--- src/rtl/mem_master_port.sv ---
// Single-beat read/write initiator for one slave memory port.
// Optional read timeout with error response: define MEM_TIMEOUT_EN.
module mem_master_port #(
  parameter int ADDR_WIDTH     = 12,
  parameter int DATA_WIDTH     = 8,
  parameter int TIMEOUT_CYCLES = 16
) (
  input  logic                  clk,
  input  logic                  rst,
  input  logic                  req_valid,
  output logic                  req_ready,
  input  logic                  req_write,
  input  logic [ADDR_WIDTH-1:0] req_addr,
  input  logic [DATA_WIDTH-1:0] req_wdata,
  output logic                  resp_valid,
  output logic [DATA_WIDTH-1:0] resp_rdata,
  output logic                  resp_err,
  output logic                  mem_wen,
  output logic                  mem_ren,
  output logic [ADDR_WIDTH-1:0] mem_addr,
  output logic [DATA_WIDTH-1:0] mem_wdata,
  input  logic [DATA_WIDTH-1:0] mem_rdata,
  input  logic                  mem_rvalid
);

  generate
    if (TIMEOUT_CYCLES < 3) begin : g_bad_timeout
      $error("mem_master_port: TIMEOUT_CYCLES must be >= 3");
    end
  endgenerate

  typedef enum logic [1:0] {
    S_IDLE  = 2'd0,
    S_WRITE = 2'd1,
    S_READ  = 2'd2,
    S_RESP  = 2'd3
  } state_t;

  state_t                state_q, state_d;
  logic [ADDR_WIDTH-1:0] addr_q, addr_d;
  logic [DATA_WIDTH-1:0] wdata_q, wdata_d;
  logic [DATA_WIDTH-1:0] rdata_q, rdata_d;
  logic                  first_q, first_d;
  logic                  read_done;
  logic                  timeout_hit;

  // The first READ cycle may see rvalid left over from the previous read.
  assign read_done = mem_rvalid && !first_q;

`ifdef MEM_TIMEOUT_EN
  localparam int CNT_W = $clog2(TIMEOUT_CYCLES + 1);

  logic [CNT_W-1:0] cnt_q, cnt_d;
  logic             err_q, err_d;

  // cnt_q counts READ cycles already spent; fires in cycle TIMEOUT_CYCLES.
  assign timeout_hit = (cnt_q == CNT_W'(TIMEOUT_CYCLES - 1));
  assign resp_err    = err_q;

  always_ff @(posedge clk or posedge rst) begin
    if (rst) begin
      cnt_q <= '0;
      err_q <= 1'b0;
    end else begin
      cnt_q <= cnt_d;
      err_q <= err_d;
    end
  end

  always_comb begin
    cnt_d = cnt_q;
    err_d = err_q;
    if (state_q == S_IDLE) begin
      cnt_d = '0;
    end else if (state_q == S_READ) begin
      cnt_d = cnt_q + 1'b1;
    end
    if (state_q == S_WRITE || (state_q == S_READ && read_done)) begin
      err_d = 1'b0;
    end else if (state_q == S_READ && timeout_hit) begin
      err_d = 1'b1;
    end
  end
`else
  assign timeout_hit = 1'b0;
  assign resp_err    = 1'b0;
`endif

  always_ff @(posedge clk or posedge rst) begin
    if (rst) begin
      state_q <= S_IDLE;
      addr_q  <= '0;
      wdata_q <= '0;
      rdata_q <= '0;
      first_q <= 1'b0;
    end else begin
      state_q <= state_d;
      addr_q  <= addr_d;
      wdata_q <= wdata_d;
      rdata_q <= rdata_d;
      first_q <= first_d;
    end
  end

  always_comb begin
    state_d    = state_q;
    addr_d     = addr_q;
    wdata_d    = wdata_q;
    rdata_d    = rdata_q;
    first_d    = first_q;
    req_ready  = 1'b0;
    mem_wen    = 1'b0;
    mem_ren    = 1'b0;
    resp_valid = 1'b0;
    case (state_q)
      S_IDLE: begin
        // Held low while rst is asserted so every output reads 0 in reset.
        req_ready = ~rst;
        if (req_valid) begin
          addr_d  = req_addr;
          wdata_d = req_wdata;
          first_d = 1'b1;
          state_d = req_write ? S_WRITE : S_READ;
        end
      end
      S_WRITE: begin
        mem_wen = 1'b1;
        state_d = S_RESP;
      end
      S_READ: begin
        mem_ren = 1'b1;
        first_d = 1'b0;
        if (read_done) begin
          rdata_d = mem_rdata;
          state_d = S_RESP;
        end else if (timeout_hit) begin
          rdata_d = '0;
          state_d = S_RESP;
        end
      end
      S_RESP: begin
        resp_valid = 1'b1;
        state_d    = S_IDLE;
      end
      default: state_d = S_IDLE;
    endcase
  end

  assign resp_rdata = rdata_q;
  assign mem_addr   = addr_q;
  assign mem_wdata  = wdata_q;

endmodule

--- config.mk ---
export PLATFORM = asap7
export DESIGN_NAME = mem_master_port
export DESIGN_NICKNAME = d
export VERILOG_FILES = /design/src/rtl/mem_master_port.sv
export SDC_FILE = /design/constraint.sdc
export NUM_CORES = 1
export LEC_CHECK = 0
export ABC_AREA = 1
export BUFFER_PORTS_ARGS = -buffer_cell BUFx2_ASAP7_75t_R
export CAP_MARGIN = 20
export CORE_MARGIN = 0.5
export CORE_UTILIZATION = 30
export CORNER = TC
export DETAILED_ROUTE_END_ITERATION = 7
export HOLD_SLACK_MARGIN = 3.0
export PLACE_DENSITY_LB_ADDON = 0.3
export SKIP_CTS_REPAIR_TIMING = 1
export SYNTH_ARGS = -nofsm -noshare
export SYNTH_HDL_FRONTEND = slang
export SYNTH_SLANG_ARGS = --single-unit
--- constraint.sdc ---
# times in ps, capacitances in fF
create_clock -name clk -period 170 [get_ports clk]
set_input_delay 8.5 -clock clk [delete_from_list [all_inputs] [get_ports clk]]
set_output_delay 8.5 -clock clk [all_outputs]
set_load 2 [all_outputs]
==> impl_metrics.py, run 1 <==
metrics = {
    "timing": {
        "hold_violations": 0,
        "period_share": 1.30,
        "setup_viol": 35,
        "tns_ps": -1139,
        "worst_slew_pin_slew_ps": 93.1,
        "final-max-slew-violation-count": 0,
        "clock.fmax_mhz": 4530,
        "rsz0062_at_grt": "yes",
        "slew_headroom": 0.709,
        "finalClockSkew_ps": 3.28,
        "period_needed_ps": 221,
        "fin_ws_ps": -50.6,
    },
    "grt": {
        "grt_pass1_vias": 1712,
        "overflow": 0,
        "grt_max_degree": 32,
        "track_usage": 0.0587,
        "grt_pass1_wl_um": 748,
    },
    "synth": {
        "yosysTopAreaCell": "DFFASRHQNx1",
        "yosys.area_share.adder": 0,
        "synth_compound_area_frac": 0.243,
        "yosys.area_share.simple": 0.133,
        "yosysUniqueCellTypes": 20,
        "syn_area_um2": 24.8,
        "synth.avg_cell_area_um2": 0.141,
        "yosysSeqAreaShare": 0.473,
        "ys_warn_count": 1,
        "syn-instance-count": 176,
        "synth_comb_area_leader": "compound AO/OA/AOI/OAI gates",
        "yosysTopAreaCellShare": 0.473,
        "ys_seq_elements": 31,
        "ys_top_cells_by_area": "DFFASRHQNx1 47%, OAI21x1 23%, INVx1 9.0%",
        "synthXorXnorAreaFrac": 0,
    },
    "critical_path": {
        "crit_slowest_cell": "DFFASRHQNx1",
        "cp.required_ps": 162,
        "crit_type": "register to output port",
        "cp-start-kind": "register",
        "crit_chain": "BUFx3 -> INVx3 -> NOR2x2 -> BUFx6f",
        "end_kind": "output port",
        "cp.arrival_ps": 212,
        "cpPeakStageDelay_ps": 81,
        "cp_max_fo": 7,
    },
    "floorplan": {
        "start_util": 0.309,
        "rows": 33,
        "core_area_um2": 80.4,
        "dieArea_um2": 102,
        "die_y_um": 10.1,
        "ios": 66,
        "die_w_um": 10.1,
    },
    "layout": {
        "final_common_cell": "BUFx2",
        "layout.nets": 393,
        "syn_to_final_growth_pct": 63.8,
        "drive_above_1_share": 0.510,
        "final_cell_mix": "134 x BUFx2, 49 x OAI21x1, 44 x INVx1",
        "fin_util": 0.506,
        "fillCellCount": 438,
        "antennaDiodeCount": 0,
    },
    "route": {
        "drt_iter0_drc": 27,
        "postRouteAntennaNets": 0,
        "avgViaCountPerCell": 4.90,
        "drc": 0,
        "dr.pass1.iters": 2,
        "vias": 2091,
        "wl_per_cell_um": 1.21,
        "totalWireLength_um": 518,
    },
    "clock_tree": {
        "cts_buffer_depth": 2,
        "clock-sinks": 31,
        "clock-root-buffer": "BUFx2",
        "cts_made_buffers": 5,
        "htree_levels": 2,
        "cts_tree": "done",
        "cts.clk_slew.worst_paths_ps": 29,
        "clk_latency_ps": 49,
    },
    "pwr": {
        "power_density_nw_per_um2": 33300,
        "irDropWorstVdd_mv": 7.34,
        "p_leak_nw": 28.8,
    },
    "worst_hold_path": {
        "worstHoldPathType": "primary input to register",
    },
    "place": {
        "hpwl_um": 336,
        "numPortBuffers": 64,
        "gp_congestion": 0.515,
    },
    "status": {
        "run_status": "finished with violations",
        "violations": "setup timing",
    },
    "job": {
        "maxCapViolations": 0,
    },
}
[per-stage QoR]
| stage | hold slack (ps) | setup WS (ps) | cells | power, W | cell area (um^2) |
|---|---|---|---|---|---|
| floorplan | 12.7 | -23.4 | 206 | 0.000899 | 26.2 |
| finish | 6.00 | -50.6 | 427 | 0.00135 | 40.7 |
| global route | 3.67 | -59.7 | 427 | 0.00141 | 40.7 |
| global placement | 30.3 | -23.8 | 337 | 0.00105 | 32.6 |
| detailed placement | 30.5 | -24.9 | 337 | 0.00106 | 32.6 |
| CTS | -31.6 | -78.5 | 345 | 0.00120 | 33.4 |
[path summary, 6_finish.rpt]
check | from | slack, ps | cells past startpoint | to
worst max-delay path | state_q[0] | -51 | 4 | mem_ren
worst min-delay path | req_addr[11] | 6 | 5 | mem_addr[11]
worst max register to register | state_q[1] | -47 | 6 | resp_rdata[4]
worst min register to register | mem_addr[2] | 63 | 3 | mem_addr[2]
max in group asynchronous | rst | 129 | 4 | mem_addr[8]
min in group asynchronous | rst | 12 | 4 | mem_wdata[3]
[report_power, final]
| part | leakage (nW) | switching (W) | internal [W] | total [W] |
|---|---|---|---|---|
| combinational | 22.6 | 0.000446 | 0.000370 | 0.000816 |
| sequential | 5.23 | 0.0000426 | 0.000352 | 0.000394 |
| clock | 0.887 | 0.0000699 | 0.0000747 | 0.000145 |
[cell usage after synthesis, drive strengths merged]
cell	count
BUF	10
NOR2	6
AOI21	1
INV	53
DFFASRHQN	31
NAND2	12
NAND3	8
AND2	1
TIELO	1
TIEHI	1
OAI21	49
OR2	1
OA21	2
[logic make-up (layout without fill, tap and decap cells)]
group	count (synthesis)	in the layout
other cells	2	32
flops	31	31
buf+inv	63	215
compound gates	52	52
simple gates	28	31
[worst max-delay path: cells and delay by family (launching register included)]
kind | cells | cell delay (ps)
flops | 1 | 81
buf+inv | 3 | 63
simple gates | 1 | 18
[layout make-up]
type	count	area, um^2	share of cell area
clock buffer	8	0.787	0.0194
inverter	53	2.48	0.0609
multi-input combinational	83	10.0	0.247
sequential	31	11.8	0.289
tap	66	1.92	0.0473
tie	32	1.40	0.0344
timing repair buffer	154	12.3	0.303
[flip-flops by register name (all words and copies together) (netlist names)]
| register | flops |
|---|---|
| mem_addr | 12 |
| mem_wdata | 8 |
| resp_rdata | 8 |
| state_q | 2 |
| first_q | 1 |
[layer usage]
| metal | wire length, um | track usage | vias up |
|---|---|---|---|
| M6 | 0 | 0 | 0 |
| M7 | 0 | 0 | - |
| M3 | 262 | 0.111 | 97 |
| M1 | - | - | 861 |
| M2 | 192 | 0.127 | 1091 |
| M5 | 28 | 0.0278 | 0 |
| M4 | 36 | 0.0236 | 42 |
(Power assumes the default switching activity.)
==> run 2: changes to the inputs <==
--- a/config.mk
+++ b/config.mk
@@ -5,9 +5,10 @@
 export SDC_FILE = /design/constraint.sdc
 export NUM_CORES = 1
 export LEC_CHECK = 0
-export ABC_AREA = 1
+export ABC_AREA = 0
 export BUFFER_PORTS_ARGS = -buffer_cell BUFx2_ASAP7_75t_R
 export CAP_MARGIN = 20
+export CORE_ASPECT_RATIO = 1.75
 export CORE_MARGIN = 0.5
 export CORE_UTILIZATION = 30
 export CORNER = TC
@@ -18,3 +19,4 @@
 export SYNTH_ARGS = -nofsm -noshare
 export SYNTH_HDL_FRONTEND = slang
 export SYNTH_SLANG_ARGS = --single-unit
+export TNS_END_PERCENT = 1
==> run 2 against run 1 <==
Effect of this change:
- the run still ends with setup timing unresolved
- register-to-register slack better by 24 ps
- first-iteration DRC count is 74% lower
- fmax is 0.16% lower
- combinational power is 19% lower
- synthesized cell count is 19% lower
- highest routed layer unchanged
==> impl_metrics.py, run 2 <==
metrics = {
    "layout": {
        "drive_above_1_share": 0.578,
        "final_cell_mix": "105 x BUFx2, 31 x DFFASRHQNx1, 31 x TIEHIx1",
        "syn_to_final_growth_pct": 64.2,
        "layout.nets": 336,
        "stdcell_area_um2": 35.4,
        "largest_reg_flops": 12,
        "antennaDiodeCount": 0,
        "final_common_cell": "BUFx2",
    },
    "timing": {
        "hold_violations": 0,
        "slew_headroom": 0.704,
        "period_needed_ps": 221,
        "worst_slew_pin_slew_ps": 94.8,
        "final-max-slew-violation-count": 0,
        "clock.fmax_mhz": 4530,
        "period_share": 1.30,
        "finalClockSkew_ps": 2.59,
        "setup_viol": 33,
        "fin_ws_ps": -50.9,
        "rsz0062_at_grt": "yes",
    },
    "synth": {
        "ys_top_cells_by_area": "DFFASRHQNx1 54%, OA21x2 14%, NAND2x1 8.9%",
        "async_reset_ff_frac": 1.00,
        "syn-instance-count": 142,
        "synth_compound_area_frac": 0.156,
        "ys_warn_count": 1,
        "ys_top_cells_by_count": "31 x DFFASRHQNx1, 31 x INVx1, 29 x OA21x2",
        "synthXorXnorAreaFrac": 0,
        "syn_area_um2": 21.6,
        "yosysSeqAreaShare": 0.545,
        "yosysTopAreaCellShare": 0.545,
        "yosysUniqueCellTypes": 18,
        "synth.avg_cell_area_um2": 0.152,
        "synth-main-ff-cell": "DFFASRHQNx1",
        "yosys.area_share.simple": 0.172,
        "ys_seq_elements": 31,
        "yosys.area_share.adder": 0,
        "synth_comb_area_leader": "simple AND/OR/NAND/NOR gates",
        "yosysTopAreaCell": "DFFASRHQNx1",
    },
    "clock_tree": {
        "cts_buffer_depth": 2,
        "htree_levels": 2,
        "clk_latency_ps": 53,
        "cts_made_buffers": 5,
        "clock-sinks": 31,
        "cts_tree": "done",
        "cts.clk_slew.worst_paths_ps": 19,
        "clock-root-buffer": "BUFx4",
    },
    "place": {
        "numPortBuffers": 64,
        "place_ws_ps": -28.6,
        "gp_congestion": 0.534,
        "hpwl_um": 290,
        "placed_area_um2": 29.7,
    },
    "grt": {
        "track_usage": 0.0583,
        "grt_pass1_vias": 1522,
        "overflow": 0,
        "grt_max_degree": 32,
        "grt_pass1_wl_um": 636,
    },
    "floorplan": {
        "rows": 41,
        "core_area_um2": 69.9,
        "start_util": 0.308,
        "ios": 66,
        "dieArea_um2": 90.5,
        "die_y_um": 12.2,
        "die_w_um": 7.41,
    },
    "route": {
        "drc": 0,
        "wl_per_cell_um": 1.10,
        "vias": 1719,
        "avgViaCountPerCell": 4.46,
        "totalWireLength_um": 423,
        "drt_iter0_drc": 7,
        "dr.pass1.iters": 3,
        "postRouteAntennaNets": 0,
    },
    "pwr": {
        "irDropWorstVdd_mv": 8.01,
        "p_leak_nw": 25.7,
        "power_density_nw_per_um2": 35700,
    },
    "critical_path": {
        "cp.arrival_ps": 212,
        "end_kind": "output port",
        "crit_type": "register to output port",
        "cp_max_fo": 5,
        "cp.required_ps": 162,
        "cp-start-kind": "register",
    },
    "job": {
        "maxCapViolations": 0,
    },
    "worst_hold_path": {
        "worstHoldPathType": "primary input to async pin",
    },
    "status": {
        "run_status": "finished with violations",
        "violations": "setup timing",
    },
}
-- run 2: layer usage --
metal  up-vias  global-route usage  routed length [um]  part of all wire
M5           0              0.0372                  37             0.087
M2         869               0.111                 132              0.31
M4          48              0.0274                  27             0.064
M6           0                   0                   0                 0
M1         714                   -                   -                 -
M7           -                   0                   0                 0
M3          88               0.113                 225              0.53
-- run 2: path summary, 6_finish.rpt --
check	startpoint	end	slack, ps	cells past startpoint
max in group asynchronous	rst	mem_wdata[0]	135	4
min in group clk	req_wdata[4]	mem_wdata[4]	10	4
hold reg to reg	mem_wdata[2]	mem_wdata[2]	70	2
setup reg to reg	state_q[0]	mem_wdata[6]	-23	4
hold / removal	rst	state_q[1]	6	4
setup / recovery	state_q[0]	req_ready	-51	5
-- run 2: logic make-up after synthesis --
| logic type | count (synthesis) |
|---|---|
| buffers and inverters | 39 |
| AOI/OAI and AO/OA | 33 |
| other | 2 |
| DFF | 31 |
| and+or+nand+nor | 37 |
-- run 2: worst max-delay path, stage by stage, from the launching register on --
cell and delay (ps):
DFFASRHQNx1 67, BUFx3 32, NAND2x2 13, BUFx3 18, NOR2x1 8, BUFx3 20
-- run 2: layout make-up --
| type | instances | area [um^2] |
|---|---|---|
| sequential | 31 | 11.8 |
| tie | 32 | 1.40 |
| inverter | 31 | 1.37 |
| clock buffer | 7 | 0.889 |
| fill | 387 | 34.5 |
| timing repair buffer | 132 | 10.5 |
| multi-input combinational | 70 | 7.12 |
| tap | 82 | 2.39 |
-- run 2: report_power, final --
| group | internal [W] | switching, W | total (W) | leakage [nW] |
|---|---|---|---|---|
| clock | 0.0000971 | 0.0000684 | 0.000166 | 1.14 |
| combinational | 0.000366 | 0.000292 | 0.000659 | 18.7 |
| sequential | 0.000376 | 0.0000635 | 0.000440 | 5.85 |
| total | 0.000839 | 0.000424 | 0.00126 | 25.7 |
-- run 2: metrics by stage --
step	total power (W)	cells	utilization	setup TNS, ps	hold WS (ps)
finish	0.00126	385	0.506	-735	6.28
global placement	0.00102	320	0.424	-494	35.7
CTS	0.00119	327	0.437	-887	-25.2
detailed placement	0.00103	320	0.424	-538	36.0
floorplan	0.000879	172	-	-336	15.1
global route	0.00132	385	0.506	-944	6.71
